`config.mk`:
```
export PLATFORM = ihp-sg13g2
export DESIGN_NAME = pipelined_adder_flat
export DESIGN_NICKNAME = d
export VERILOG_FILES = /design/src/rtl/pipelined_adder_pkg.sv /design/src/rtl/pipelined_adder_if.sv /design/src/rtl/pipelined_adder_stage.sv /design/src/rtl/pipelined_adder.sv /design/src/flat_wrapper.sv
export SDC_FILE = /design/constraint.sdc
export NUM_CORES = 1
export LEC_CHECK = 0
export ABC_CLOCK_PERIOD_IN_PS = 2500
export BUFFER_PORTS_ARGS = -buffer_cell sg13g2_buf_2
export CORE_UTILIZATION = 50
export DETAILED_ROUTE_END_ITERATION = 6
export GPL_TIMING_DRIVEN = 0
export MAX_ROUTING_LAYER = Metal4
export PLACE_DENSITY = 0.69
export SKIP_LAST_GASP = 1
export SYNTH_ARGS = -nofsm -noshare
export SYNTH_HDL_FRONTEND = slang
export SYNTH_SLANG_ARGS = --single-unit
```
`constraint.sdc`:
```
create_clock -name clk -period 2.5 [get_ports clk]
set_input_delay 0.25 -clock clk [delete_from_list [all_inputs] [get_ports clk]]
set_output_delay 0.25 -clock clk [all_outputs]
set_load 0.02 [all_outputs]
```
`src/rtl/pipelined_adder_pkg.sv`:
```
// Shared defaults and configuration helpers for the pipelined adder/subtractor.
package pipelined_adder_pkg;

   localparam int DEF_WIDTH  = 32;
   localparam int DEF_STAGES = 4;

   function automatic bit cfg_ok(input int width, input int stages);
      return (stages >= 1) && (width % stages == 0);
   endfunction

endpackage

```
`src/rtl/pipelined_adder_if.sv`:
```
// Operand/result handshake bundle: the producer/consumer side is master, the adder is slave.
interface pipelined_adder_if
   import pipelined_adder_pkg::*;
   #(parameter int WIDTH = DEF_WIDTH);

   logic             in_valid;
   logic             in_ready;
   logic [WIDTH-1:0] a;
   logic [WIDTH-1:0] b;
   logic             cin;
   logic             sub;
   logic             out_valid;
   logic             out_ready;
   logic [WIDTH-1:0] sum;
   logic             cout;
   logic             overflow;

   modport master (
      output in_valid, a, b, cin, sub, out_ready,
      input  in_ready, out_valid, sum, cout, overflow
   );

   modport slave (
      input  in_valid, a, b, cin, sub, out_ready,
      output in_ready, out_valid, sum, cout, overflow
   );

endinterface

```
`src/rtl/pipelined_adder_stage.sv`:
```
// One chunk of ripple-carry addition; also exposes the carry into its MSB for overflow.
module adder_stage #(
   parameter int W = 8
) (
   input  logic [W-1:0] x,
   input  logic [W-1:0] y,
   input  logic         ci,
   output logic [W-1:0] s,
   output logic         co,
   output logic         cm
);

   logic [W:0] c;

   always_comb begin
      c    = '0;
      s    = '0;
      c[0] = ci;
      for (int i = 0; i < W; i++) begin
         s[i]   = x[i] ^ y[i] ^ c[i];
         c[i+1] = (x[i] & y[i]) | (c[i] & (x[i] ^ y[i]));
      end
   end

   assign co = c[W];
   assign cm = c[W-1];

endmodule

```
`src/rtl/pipelined_adder.sv`:
```
// Pipelined adder/subtractor: WIDTH bits split into STAGES chunks, carry registered between chunks,
// valid/ready handshake with a per-stage ready chain so bubbles collapse.
module pipelined_adder
   import pipelined_adder_pkg::*;
#(
   parameter int WIDTH  = DEF_WIDTH,
   parameter int STAGES = DEF_STAGES
) (
   input logic               clk,
   input logic               rst_n,
   pipelined_adder_if.slave  bus
);

   localparam int CHUNK = WIDTH / STAGES;

   if (!cfg_ok(WIDTH, STAGES)) begin : g_cfg_check
      $error("pipelined_adder: WIDTH must be a multiple of STAGES and STAGES >= 1");
   end

   logic [STAGES:0]                ready;
   logic [STAGES-1:0]              v_q, c_q, v_src, c_src, co, cm;
   logic [STAGES-1:0][WIDTH-1:0]   a_q, b_q, s_q;
   logic [STAGES-1:0][WIDTH-1:0]   a_src, b_src, s_src, s_nxt;
   logic [STAGES-1:0][CHUNK-1:0]   chunk_s;
   logic                           ovf_q;

   // Stage 0 takes operands from the bus (b pre-inverted for subtract); later stages from the previous register.
   always_comb begin
      ready         = '0;
      ready[STAGES] = bus.out_ready;
      for (int k = STAGES - 1; k >= 0; k--) begin
         ready[k] = !v_q[k] || ready[k+1];
      end

      v_src    = '0;
      c_src    = '0;
      a_src    = '0;
      b_src    = '0;
      s_src    = '0;
      v_src[0] = bus.in_valid;
      c_src[0] = bus.sub | bus.cin;
      a_src[0] = bus.a;
      b_src[0] = bus.sub ? ~bus.b : bus.b;
      for (int k = 1; k < STAGES; k++) begin
         v_src[k] = v_q[k-1];
         c_src[k] = c_q[k-1];
         a_src[k] = a_q[k-1];
         b_src[k] = b_q[k-1];
         s_src[k] = s_q[k-1];
      end

      s_nxt = s_src;
      for (int k = 0; k < STAGES; k++) begin
         s_nxt[k][k*CHUNK +: CHUNK] = chunk_s[k];
      end
   end

   for (genvar k = 0; k < STAGES; k++) begin : g_stage
      adder_stage #(.W(CHUNK)) u_add (
         .x  (a_src[k][k*CHUNK +: CHUNK]),
         .y  (b_src[k][k*CHUNK +: CHUNK]),
         .ci (c_src[k]),
         .s  (chunk_s[k]),
         .co (co[k]),
         .cm (cm[k])
      );
   end

   always_ff @(posedge clk or negedge rst_n) begin
      if (!rst_n) begin
         v_q   <= '0;
         c_q   <= '0;
         a_q   <= '0;
         b_q   <= '0;
         s_q   <= '0;
         ovf_q <= 1'b0;
      end else begin
         for (int k = 0; k < STAGES; k++) begin
            if (ready[k]) begin
               v_q[k] <= v_src[k];
               if (v_src[k]) begin
                  a_q[k] <= a_src[k];
                  b_q[k] <= b_src[k];
                  s_q[k] <= s_nxt[k];
                  c_q[k] <= co[k];
               end
            end
         end
         if (ready[STAGES-1] && v_src[STAGES-1]) begin
            ovf_q <= cm[STAGES-1] ^ co[STAGES-1];
         end
      end
   end

   assign bus.in_ready  = ready[0];
   assign bus.out_valid = v_q[STAGES-1];
   assign bus.sum       = s_q[STAGES-1];
   assign bus.cout      = c_q[STAGES-1];
   assign bus.overflow  = ovf_q;

endmodule

```
`src/flat_wrapper.sv`:
```
// flat-port wrapper written by rule: the top's interface ports become plain ports
module pipelined_adder_flat import pipelined_adder_pkg::*;
#(
   parameter int WIDTH  = DEF_WIDTH,
   parameter int STAGES = DEF_STAGES
)
  (clk, rst_n, bus_in_valid, bus_a, bus_b, bus_cin, bus_sub, bus_out_ready, bus_in_ready, bus_out_valid, bus_sum, bus_cout, bus_overflow);
  pipelined_adder_if #(.WIDTH(WIDTH)) bus_i ();
  input logic clk;
  input logic rst_n;
  input wire logic [$bits(bus_i.in_valid)-1:0] bus_in_valid;
  input wire logic [$bits(bus_i.a)-1:0] bus_a;
  input wire logic [$bits(bus_i.b)-1:0] bus_b;
  input wire logic [$bits(bus_i.cin)-1:0] bus_cin;
  input wire logic [$bits(bus_i.sub)-1:0] bus_sub;
  input wire logic [$bits(bus_i.out_ready)-1:0] bus_out_ready;
  output wire logic [$bits(bus_i.in_ready)-1:0] bus_in_ready;
  output wire logic [$bits(bus_i.out_valid)-1:0] bus_out_valid;
  output wire logic [$bits(bus_i.sum)-1:0] bus_sum;
  output wire logic [$bits(bus_i.cout)-1:0] bus_cout;
  output wire logic [$bits(bus_i.overflow)-1:0] bus_overflow;
  assign bus_i.in_valid = bus_in_valid;
  assign bus_i.a = bus_a;
  assign bus_i.b = bus_b;
  assign bus_i.cin = bus_cin;
  assign bus_i.sub = bus_sub;
  assign bus_i.out_ready = bus_out_ready;
  assign bus_in_ready = bus_i.in_ready;
  assign bus_out_valid = bus_i.out_valid;
  assign bus_sum = bus_i.sum;
  assign bus_cout = bus_i.cout;
  assign bus_overflow = bus_i.overflow;
  pipelined_adder #(.WIDTH(WIDTH), .STAGES(STAGES)) u_core (.clk(clk), .rst_n(rst_n), .bus(bus_i));
endmodule
```
After elaboration in Yosys (flattened, before gate mapping)
Index checks and enable logic that the tools add are counted.
{"block": "classes", "mux": 1, "bitwise_logic": 163, "reduce_logical": 13}
{"op": "1-bit bitwise XOR", "n": 65}
{"op": "1-bit AND", "n": 64}
{"op": "1-bit OR", "n": 33}
{"op": "32-bit 2-to-1 mux", "n": 1}
{"op": "32-bit NOT", "n": 1}
{"op": "2-bit AND reduction", "n": 4}
{"op": "1-bit logical NOT", "n": 4}
{"op": "1-bit logical OR", "n": 4}
{"op": "1-bit logical AND", "n": 1}
{"block": "totals", "reg_bits": 281, "input_bits": 70, "word_cells": 196}

Depth between registers and ports, before layout
Gate-level depths: netlist of run 1.
{"block": "logic_depth", "ltp_word": 19, "depth_mapped": 11, "ltp_nobuf": 8}

Cells and area by module
Synthesis of run 1 repeated with hierarchy kept, for this count alone.
{"block": "hier_totals", "cells_unflattened": 657, "area_unflattened_um2": 15712.4}
{"module": "pipelined_adder", "area_each_um2": 13354.0, "n_inst": 1, "seq_area_each_um2": 9062.9, "cells_per_inst": 437}
{"module": "adder_stage", "area_each_um2": 589.6, "n_inst": 4, "seq_area_each_um2": 0.0, "cells_per_inst": 55}

Worst setup path after synthesis of run 1
OpenSTA, ideal clock, no wires.
{"block": "synth_path", "path_kind": "input -> register", "startpoint": "input bus_b[1]", "endpoint": "register u_core.s_q, in the netlist u_core.s_nxt[38]", "cell_stages": 9, "n_path_buf": 1, "setup_ps": 124, "t_arrival_ps": 1287, "slack_ps": 1089, "cell_sequence": "nand2b_2 -> a21o_2 -> a21oi_2 -> nor4_1 -> or4_1 -> buf_4 -> o21ai_1 -> nand4_1 -> or4_1"}
{"block": "synth_via", "elab_chain_cells": 14, "word_cells_on_any_way": 15}
{"element": "start: declaration", "line_no": "flat_wrapper.sv:13", "rtl": "input wire logic [$bits(bus_i.b)-1:0] bus_b;"}
{"element": "32-bit NOT", "line_no": "pipelined_adder.sv:43", "rtl": "b_src[0] = bus.sub ? ~bus.b : bus.b;"}
{"element": "32-bit 2-to-1 mux (*)", "line_no": "pipelined_adder.sv:43"}
{"element": "1-bit bitwise XOR", "line_no": "pipelined_adder_stage.sv:21", "rtl": "c[i+1] = (x[i] & y[i]) | (c[i] & (x[i] ^ y[i]));"}
{"element": "1-bit AND", "line_no": "pipelined_adder_stage.sv:21"}
{"element": "1-bit OR (*)", "line_no": "pipelined_adder_stage.sv:21"}
{"element": "1-bit AND (*)", "line_no": "pipelined_adder_stage.sv:21"}
{"element": "1-bit OR (*)", "line_no": "pipelined_adder_stage.sv:21"}
{"element": "1-bit AND (*)", "line_no": "pipelined_adder_stage.sv:21"}
{"element": "1-bit OR (*)", "line_no": "pipelined_adder_stage.sv:21"}
{"element": "1-bit AND (*)", "line_no": "pipelined_adder_stage.sv:21"}
{"element": "1-bit OR (*)", "line_no": "pipelined_adder_stage.sv:21"}
{"element": "1-bit AND (*)", "line_no": "pipelined_adder_stage.sv:21"}
{"element": "1-bit OR (*)", "line_no": "pipelined_adder_stage.sv:21"}
{"element": "1-bit bitwise XOR (*)", "line_no": "pipelined_adder_stage.sv:20", "rtl": "s[i] = x[i] ^ y[i] ^ c[i];"}
{"element": "end signal: indexed assignment", "line_no": "pipelined_adder.sv:84", "rtl": "s_q[k] <= s_nxt[k];"}
{"element": "end: declaration", "line_no": "pipelined_adder.sv:22", "rtl": "logic [STAGES-1:0][WIDTH-1:0] a_q, b_q, s_q;"}
Mark *: on every way between the ends. The rest lies on a longest branch, timed or not.
A chain may end at the register's enable or synchronous reset.

Worst setup path in the final report of run 1
{"block": "layout_path", "startpoint": "register u_core.v_q[2]", "endpoint": "register u_core.b_q[21] in the netlist's numbering"}
{"block": "layout_via", "elab_chain_cells": 5}
{"element": "start: declaration", "line_no": "pipelined_adder.sv:21", "rtl": "logic [STAGES-1:0] v_q, c_q, v_src, c_src, co, cm;"}
{"element": "start signal: indexed assignment", "line_no": "pipelined_adder.sv:80", "rtl": "v_q[k] <= v_src[k];"}
{"element": "1-bit logical NOT", "line_no": "pipelined_adder.sv:32", "rtl": "ready[k] = !v_q[k] || ready[k+1];"}
{"element": "1-bit logical OR (3 in a row)", "line_no": "pipelined_adder.sv:32"}
{"element": "2-bit AND reduction (no line)"}
{"element": "end signal: indexed assignment", "line_no": "pipelined_adder.sv:83", "rtl": "b_q[k] <= b_src[k];"}
{"element": "end: declaration", "line_no": "pipelined_adder.sv:22"}
Every way passes these cells.

==> impl_metrics.ini, run 1 <==
[power_and_ir_drop]
p_int_mw = 8.42
clkPwrFrac = 0.261
power_mw = 10.8
power_density_nw_per_um2 = 551
vdd_ir_drop_max_uv = 12000
netSwitchingPower_mw = 2.39
p_seq_frac = 0.529
p_leak_nw = 939
p_sw_frac = 0.221
pwr-share-comb = 0.211

[critical_path]
critPathTopFamily = buffers and inverters
r2r_cells = 12
path_buf_inv = 7
arrival_ps = 2260
cp_cell_sequence = nand3b_1, buf_2, nor2_2, nand2_2, nand2_1, buf_4, buf_1, buf_2, buf_1, buf_2, buf_1, o21ai_1
crit_cells = 12
critPathSlowestCell = dfrbpq_1
cpPeakStageDelay_ps = 210
crit_required_ps = 2740
start_kind = flip-flop
endpoint_kind = flip-flop
critPathMaxFanout = 8
path_class = reg -> reg

[timing]
drv_fanout = 1
setup_viol = 0
hold_viol = 0
finalMaxSlewViolations = 0
min_period_ps = 2020
setup_tns_ps = 0
tightest_slew_ps = 309
rsz0062_at_grt = false
slew-limit-headroom = 0.877
fin_crit_sh = 0.808
skew_ps = 4.67
fmax_ghz = 0.495

[grt]
grt_pass1_wl_um = 44300
antenna_found_initial = 0
grt_max_degree = 17
overflow = 0
grt_usage = 0.112
first_global_vias = 6615

[clock_tree]
cts_made_buffers = 49
post-cts-setup-buffers = 0
cts_tree = built
cts_hold_buf = 0
cts-resized-gates = 0
clock_tree.buffer_depth = 3
clk_pin_slew_ps = 30
h-tree-depth = 5
clock_latency_ps = 370
cts_root_buf = buf_8
clock-sinks = 185

[synth]
yosys.area.top_type = dfrbpq_1
syn_area_um2 = 16700
ys_ff_latch = 185
yosysMostFrequentCell = dfrbpq_1
yosysSeqAreaShare = 0.543
synth_nets = 896
ys_top_cells_by_count = dfrbpq_1 (185), mux2_1 (121), nand2_1 (82)
synth_top_area_share = 0.543
synth_cell_type_count = 40
syn_inst = 826
synth.area.top_cells = dfrbpq_1 (54%), mux2_1 (13%), xnor2_1 (5.7%)
synth_ff_type = dfrbpq_1
synth_warnings = 1
synth.avg_cell_area_um2 = 20.2

[floorplan]
die_w_um = 218
io_pins = 106
die_area_um2 = 47400
start_util = 0.515
core_um2 = 32400
fp.dieH_um = 218
taps = 0
rows = 47

[drt]
via_per_inst = 5.98
drtIter0Drc = 259
drtAntennaViolNets = 0
drc_errors = 0
finalWirelength_um = 28700
vias = 6270
wl_per_cell_um = 27.4
dr.pass1.iters = 5

[place]
gp_congestion = 0.632
port_buffers = 99
dp_hpwl_um = 22300

[run_status]
violations = fanout limit
outcome = complete, but fails checks

[run]
maxCapViolations = 0

[layout]
antenna_cells = 0
layout-drive-gt1-share = 0.197
syn_to_final_growth_pct = 17.5
final_nets = 1113
fillerInstances = 1641

[hold_path]
hold_depth = 2
hold_path.class = in -> reg
[layout make-up]
class / count / area, µm² / share of cell area
sequential: 185 / 9060 / 0.462
multi-input combinational: 565 / 6840 / 0.349
clock buffer: 49 / 1500 / 0.0767
timing repair buffer: 166 / 1380 / 0.0706
buffer: 67 / 738 / 0.0376
inverter: 9 / 50.8 / 0.00259
clock inverter: 7 / 38.1 / 0.00194
[stage by stage]
step | worst slack, ps | area, µm² | hold slack (ps) | cells | util
3_5_place_dp | 329 | 18100 | 275 | 992 | 0.558
5_1_grt | 249 | 19600 | 22.4 | 1048 | 0.606
2_1_floorplan | 1090 | 16700 | 262 | 826 | -
4_1_cts | 425 | 19600 | 36.7 | 1048 | 0.606
6_report | 479 | 19600 | 54.7 | 1048 | 0.606
3_3_place_gp | -246 | 17600 | 270 | 925 | 0.543
[power groups by stage]
stage	logic, mW	registers, mW	clock network (mW)
after CTS	2.29	5.73	2.84
after global routing	2.49	5.81	2.96
after floorplan	1.55	5.78	0
after detailed placement	2.28	5.76	0
after global placement	2.19	5.76	0
final	2.28	5.72	2.82
[cell families (layout without fill, tap and decap cells)]
| logic type | Yosys count | after routing | share of synthesized area |
|---|---|---|---|
| AND/OR/NAND/NOR | 233 | 233 | 0.129 |
| flip-flops | 185 | 185 | 0.543 |
| AO/OA/AOI/OAI | 124 | 124 | 0.0740 |
| multiplexers | 121 | 121 | 0.131 |
| XOR/XNOR | 87 | 87 | 0.0756 |
| buffers and inverters | 76 | 298 | 0.0473 |
[flip-flops by register name, summed over array words and instances, names as in the netlist]
signal               flops
u_core.c_q               4
u_core.bus.overflow      1
u_core.bus.sum          32
u_core.s_nxt            48
u_core.v_q               4
u_core.a_q              48
u_core.b_q              48
[layout by cell type (no fill, tap or decap), types with 4 or more instances in the layout]
| cell | count |
|---|---|
| buf_1 | 107 |
| buf_2 | 107 |
| and2_1 | 7 |
| or2_1 | 10 |
| nor2b_1 | 4 |
| dfrbpq_1 | 185 |
| a21o_1 | 10 |
| inv_1 | 15 |
| nor2_1 | 31 |
| nor4_1 | 11 |
| nand4_1 | 11 |
| nand3_1 | 17 |
| or4_1 | 5 |
| buf_4 | 8 |
| nand2b_1 | 10 |
| a21oi_1 | 18 |
| a21oi_2 | 7 |
| buf_8 | 44 |
| nor3_1 | 10 |
| nand2_1 | 82 |
| xnor2_1 | 66 |
| a22oi_1 | 5 |
| o21ai_1 | 79 |
| buf_16 | 16 |
| xor2_1 | 21 |
| mux2_1 | 121 |
| and3_1 | 8 |
| nor3_2 | 5 |
[final timing paths]
kind / start / end / slack, ps
min in group asynchronous: rst_n / u_core.v_q[1] / 270
worst min register to register: u_core.bus.sum[28] / u_core.bus.sum[28] / 280
worst min-delay path: bus_in_valid / u_core.v_q[0] / 50
worst max-delay path: u_core.v_q[2] / u_core.b_q[21] / 480
worst max register to register: u_core.v_q[2] / u_core.b_q[21] / 480
max in group asynchronous: rst_n / u_core.bus.sum[15] / 1470
[worst reg2reg max path, stage delays in order, from the launching register on]
cell      delay [ps]
dfrbpq_1         210
nand3b_1         120
buf_2            130
nor2_2            80
nand2_2           80
nand2_1          150
buf_4            150
buf_1            180
buf_2            150
buf_1            200
buf_2            150
buf_1            200
o21ai_1          110
[routing by layer]
metal | track usage | wire (µm) | vias to the layer above
Metal5 | - | 0 | -
Metal4 | 0.00268 | 534 | 0
Metal3 | 0.130 | 12800 | 76
Metal2 | 0.197 | 15400 | 2757
Metal1 | - | - | 3437
(Power assumes the default switching activity.)
==> run 2: changes to the inputs <==
--- a/config.mk
+++ b/config.mk
@@ -5,7 +5,7 @@
 export SDC_FILE = /design/constraint.sdc
 export NUM_CORES = 1
 export LEC_CHECK = 0
-export ABC_CLOCK_PERIOD_IN_PS = 2500
+export ABC_CLOCK_PERIOD_IN_PS = 1900
 export BUFFER_PORTS_ARGS = -buffer_cell sg13g2_buf_2
 export CORE_UTILIZATION = 50
 export DETAILED_ROUTE_END_ITERATION = 6
==> constraint.sdc (replaced) <==
create_clock -name clk -period 1.9 [get_ports clk]
set_input_delay 0.19 -clock clk [delete_from_list [all_inputs] [get_ports clk]]
set_output_delay 0.19 -clock clk [all_outputs]
set_load 0.02 [all_outputs]
==> run 2 against run 1 <==
Net effect: the run still ends with fanout limit unresolved; critical path depth unchanged; utilization is 1.2 points higher; sequential cell count stayed put; first-iteration DRC count increased by 0.77%; wire length is 0.72% higher; cell area is 2.1% higher; final cell count is 2.3% higher; hold slack lost 33 ps; critical endpoint unchanged; largest cell class unchanged; highest routed layer unchanged.
==> impl_metrics.ini, run 2 (synthesis gave the netlist of run 1 again) <==
[timing]
min_period_ps = 1730
fin_crit_sh = 0.910
finalMaxSlewViolations = 0
setup_viol = 0
hold_viol = 0
rsz0062_at_grt = false
drv_fanout = 1
holdWs_ps = 21.4
skew_ps = 4.72
slew-limit-headroom = 0.882
fmax_ghz = 0.579
tightest_slew_ps = 297

[grt]
grt_usage = 0.112
overflow = 0
antenna_found_initial = 0
grt_max_degree = 17
grt_pass1_wl_um = 44700
first_global_vias = 6692

[drt]
vias = 6353
wl_metal4_um = 450
drc_errors = 0
via_per_inst = 5.93
wl_metal3_um = 12800
wl_per_cell_um = 27.0
drtAntennaViolNets = 0
metal2Wirelength_um = 15700
finalWirelength_um = 28900
drtIter0Drc = 261
dr.pass1.iters = 4

[layout]
layout-drive-gt1-share = 0.198
antenna_cells = 0
fillerInstances = 1607
layout_commonest_cell = dfrbpq_1
mostFrequentLayoutCells = dfrbpq_1 (185), mux2_1 (121), buf_2 (112)
stdcell_count = 1072
syn_to_final_growth_pct = 20.0
final_nets = 1137

[clock_tree]
cts_made_buffers = 49
cts_root_buf = buf_8
h-tree-depth = 5
clock_tree.buffer_depth = 3
clock_latency_ps = 370
clock-sinks = 185
post-cts-setup-buffers = 0
clk_pin_slew_ps = 30
cts_tree = built

[power_and_ir_drop]
vdd_ir_drop_max_uv = 12400
pwr-share-comb = 0.213
p_seq_frac = 0.527
clkPwrFrac = 0.260
p_leak_nw = 923
p_int_mw = 11.1
netSwitchingPower_mw = 3.16
power_density_nw_per_um2 = 712
p_sw_frac = 0.221

[critical_path]
path_class = reg -> reg
cpPeakStageDelay_ps = 210
critPathSlowestCell = dfrbpq_1
r2r_cells = 12
cp_cell_sequence = nand3b_1, buf_2, nor2_2, nand2_2, nand2_2, buf_4, buf_2, buf_2, buf_2, buf_2, buf_2, o21ai_1
start_kind = flip-flop
rr_endpoint = u_core.b_q[21]
r2r-start = u_core.v_q[2]
endpoint_kind = flip-flop
critPathMaxFanout = 8
rrSetupSlack_ps = 170
arrival_ps = 1970
crit_required_ps = 2140
cp_common_cell = buf_2

[hold_path]
hold_path.class = in -> reg
hold_start = bus_a[11]
hold_depth = 2
hold_end = u_core.a_q[11]

[floorplan]
fp.dieH_um = 218
rows = 47
core_um2 = 32400
io_pins = 106
die_area_um2 = 47400
start_util = 0.515
die_w_um = 218
taps = 0

[place]
port_buffers = 99
gp_congestion = 0.632
dp_hpwl_um = 22300
dp_cells = 992

[run_status]
outcome = complete, but fails checks
violations = fanout limit

[run]
maxCapViolations = 0
run 2: cell count changes in the layout (fill, tap and decap cells not counted), sizes merged:
cell and delta:
dlygate4sd3 +24
run 2: through the flow:
step	power (mW)	setup TNS (ps)	util	instance area, µm²	setup WS [ps]
final	14.3	0	0.618	20000	171
after global routing	14.9	0	0.618	20000	0.909
after CTS	14.3	0	0.616	20000	70.0
after detailed placement	10.6	-3310	0.558	18100	-211
after global placement	10.5	-128810	0.543	17600	-786
after floorplan	9.65	0	-	16700	519
run 2: layer usage:
| metal | up-vias | track usage | share of wire |
|---|---|---|---|
| Metal1 | 3483 | - | - |
| Metal2 | 2796 | 0.199 | 0.54 |
| Metal3 | 74 | 0.131 | 0.44 |
| Metal4 | 0 | 0.00268 | 0.016 |
| Metal5 | - | - | 0 |
run 2: what timing repair did:
item                                   CTS  global route
resized for setup                        4             2
setup endpoints to repair               16            18
endpoints found under the hold margin   21             3
hold buffers                            21             3
run 2: critical path, delay by kind of cell (launching register included):
kind	cells	cell delay [ps]
AO/OA/AOI/OAI	1	90
buffers and inverters	7	910
flip-flops	1	210
AND/OR/NAND/NOR	4	390
run 2: power by group through the flow:
stage | Combinational, mW | Clock, mW | Sequential (mW)
2_1_floorplan | 2.04 | 0 | 7.61
3_3_place_gp | 2.88 | 0 | 7.58
3_5_place_dp | 3.00 | 0 | 7.58
4_1_cts | 3.04 | 3.74 | 7.55
5_1_grt | 3.31 | 3.90 | 7.64
6_report | 3.03 | 3.71 | 7.52
run 2: worst max-delay path by stage:
stage,start,to,slack (ps),cells after the start
floorplan,u_core.v_q[3],u_core.s_nxt[38],520,10
global placement,rst_n,u_core.bus.sum[1],-790,1
detailed placement,bus_out_ready,u_core.b_q[21],-210,13
CTS,u_core.v_q[2],u_core.b_q[21],70,12
global route,u_core.v_q[2],u_core.b_q[21],0.9,12
finish,u_core.v_q[2],u_core.b_q[21],170,12
run 2: final cells by class:
type,instances,area (µm²),share of cell area
timing repair buffer,190,1790,0.0891
sequential,185,9060,0.453
multi-input combinational,565,6850,0.342
clock inverter,7,38.1,0.00190
clock buffer,49,1500,0.0751
buffer,67,738,0.0369
inverter,9,50.8,0.00254
==> run 3: changes to the inputs <==
--- a/config.mk
+++ b/config.mk
@@ -7,12 +7,13 @@
 export LEC_CHECK = 0
 export ABC_CLOCK_PERIOD_IN_PS = 1900
 export BUFFER_PORTS_ARGS = -buffer_cell sg13g2_buf_2
-export CORE_UTILIZATION = 50
+export CORE_UTILIZATION = 35
 export DETAILED_ROUTE_END_ITERATION = 6
 export GPL_TIMING_DRIVEN = 0
 export MAX_ROUTING_LAYER = Metal4
-export PLACE_DENSITY = 0.69
+export PLACE_DENSITY = 0.5
 export SKIP_LAST_GASP = 1
 export SYNTH_ARGS = -nofsm -noshare
 export SYNTH_HDL_FRONTEND = slang
+export SYNTH_HIERARCHICAL = 1
 export SYNTH_SLANG_ARGS = --single-unit
==> run 3 against run 2 <==
Net effect: the run still ends with fanout limit unresolved; clock power about the same; synthesized area shrank 5.9%; combinational power rose by 4%; cell area fell by 5.2%; utilization shrank 19 points; final cell count fell by 17%; synthesized cell count is 20% lower; highest routed layer unchanged.
==> impl_metrics.ini, run 3 <==
[run_status]
outcome = complete, but fails checks
violations = fanout limit

[hold_path]
hold_start = bus_a[29]
hold_end = u_core/a_q[29]
hold_depth = 2
hold_path.class = in -> reg

[timing]
hold_viol = 0
finalMaxSlewViolations = 0
min_period_ps = 1730
tightest_slew_ps = 348
rsz0062_at_grt = false
slew-limit-headroom = 0.861
fin_crit_sh = 0.910
fmax_ghz = 0.579
setup_viol = 0
skew_ps = 4.42
setup_tns_ps = 0
drv_fanout = 1

[floorplan]
taps = 0
io_pins = 106
die_w_um = 247
core_um2 = 43900
fp.dieH_um = 247
rows = 55
die_area_um2 = 60900
start_util = 0.358

[layout]
antenna_cells = 0
layout-drive-gt1-share = 0.219
syn_to_final_growth_pct = 20.8
fillerInstances = 2542
utilization = 0.432
final_nets = 960
layout_commonest_cell = dfrbpq_1
mostFrequentLayoutCells = dfrbpq_1 (185), mux2_1 (173), buf_2 (116)
seq_area_um2 = 9060
multi_input_area_um2 = 6210

[clock_tree]
clk_pin_slew_ps = 30
clock-sinks = 185
h-tree-depth = 5
cts_made_buffers = 49
cts_tree = built
cts_root_buf = buf_8
clock_latency_ps = 370
clock_tree.buffer_depth = 3

[power_and_ir_drop]
power_density_nw_per_um2 = 774
vdd_ir_drop_max_uv = 6970
power_mw = 14.7
p_leak_nw = 1710

[critical_path]
r2r_cells = 8
endpoint_kind = flip-flop
arrival_ps = 1980
r2r-start = u_core/v_q[3]
path_class = reg -> reg
critPathSlowestCell = buf_1
crit_required_ps = 2150
critPathTopFamily = buffers and inverters
cpPeakStageDelay_ps = 240
path_buf_inv = 4
cp_common_cell = buf_16
start_kind = flip-flop
rr_endpoint = u_core/b_q[30]
rrSetupSlack_ps = 170
cp_cell_sequence = nor2b_2, nand4_1, nand2_2, buf_16, buf_2, buf_16, buf_1, mux2_1
critPathMaxFanout = 8

[synth]
synth_top_area_share = 0.577
synth_ff_type = dfrbpq_1
synth_cell_type_count = 31
yosysMostFrequentCell = dfrbpq_1
ys_ff_latch = 185
yosys.area.top_type = dfrbpq_1
syn_area_um2 = 15700
synth_nets = 727
synth_warnings = 8
syn_inst = 657
ys_top_cells_by_count = dfrbpq_1 (185), mux2_1 (173), xnor2_1 (49)
synth.avg_cell_area_um2 = 23.9
synth.area.top_cells = dfrbpq_1 (58%), mux2_1 (20%), xnor2_1 (4.5%)
yosysSeqAreaShare = 0.577

[drt]
wl_metal4_um = 485
drc_errors = 0
wl_per_cell_um = 31.1
wl_metal3_um = 12800
metal2Wirelength_um = 14500
finalWirelength_um = 27800
vias = 5375
via_per_inst = 6.01
drtIter0Drc = 199
dr.pass1.iters = 4
drtAntennaViolNets = 0

[grt]
antenna_found_initial = 0
grt_max_degree = 17
first_global_vias = 5922
grt_pass1_wl_um = 42300
grt_usage = 0.0847
overflow = 0

[place]
port_buffers = 104
dp_hpwl_um = 21900
gp_congestion = 0.600

[run]
maxCapViolations = 0
-- run 3: worst reg2reg max path: stages, from the launching register on --
cell	delay, ps
dfrbpq_1	180
nor2b_2	150
nand4_1	220
nand2_2	150
buf_16	110
buf_2	210
buf_16	130
buf_1	240
mux2_1	220
-- run 3: metal layers --
| layer | GRT usage | share of wire |
|---|---|---|
| Metal2 | 0.145 | 0.52 |
| Metal3 | 0.102 | 0.46 |
| Metal4 | 0.00200 | 0.017 |
| Metal5 | - | 0 |
-- run 3: worst max path at each step --
stage	start	end	slack, ps	cells past startpoint
4_1_cts	u_core/v_q[3]	u_core/a_q[30]	40	8
6_report	u_core/v_q[3]	u_core/b_q[30]	170	8
3_3_place_gp	rst_n	u_core/a_q[19]	-830	1
3_5_place_dp	bus_out_ready	u_core/a_q[26]	-160	9
5_1_grt	u_core/v_q[3]	u_core/a_q[18]	7	8
2_1_floorplan	bus_sub	u_core/s_nxt[39]	310	10
-- run 3: timing repair --
| item | 4_1_cts | 5_1_grt |
|---|---|---|
| endpoints found under the hold margin | 22 | 1 |
| pin swaps | 0 | 0 |
| hold buffers | 22 | 1 |
| setup buffers | 0 | 0 |
| setup endpoints to repair | 24 | 8 |
| gates resized for setup | 1 | 1 |
-- run 3: kinds of logic after synthesis --
| family | after synthesis | share of synthesized area |
|---|---|---|
| AND/OR/NAND/NOR | 102 | 0.0565 |
| buffers and inverters | 32 | 0.0277 |
| XOR/XNOR | 97 | 0.0896 |
| multiplexers | 180 | 0.209 |
| flip-flops | 185 | 0.577 |
| AO/OA/AOI/OAI | 61 | 0.0407 |
-- run 3: power by group --
group | switching, mW | total [mW] | internal [mW]
combinational | 1.33 | 3.14 | 1.81
clock | 1.23 | 3.74 | 2.51
sequential | 0.639 | 7.80 | 7.16
total | 3.20 | 14.7 | 11.5
-- run 3: final cells by class --
cell class	instances	share of cell area
flip-flops and latches	185	0.478
multi-input cells	440	0.327
repair buffers	182	0.0907
clock buffers	49	0.0793
plain buffers	24	0.0207
inverters	8	0.00229
clock inverters	7	0.00201
-- run 3: stage by stage --
stage	hold slack, ps	setup WS, ps	instance area, µm²	std cells
2_1_floorplan	283	309	15700	657
3_3_place_gp	271	-834	16700	761
3_5_place_dp	276	-159	17100	816
4_1_cts	1.52	43.6	19000	894
5_1_grt	0.0798	7.14	19000	895
6_report	22.8	172	19000	895
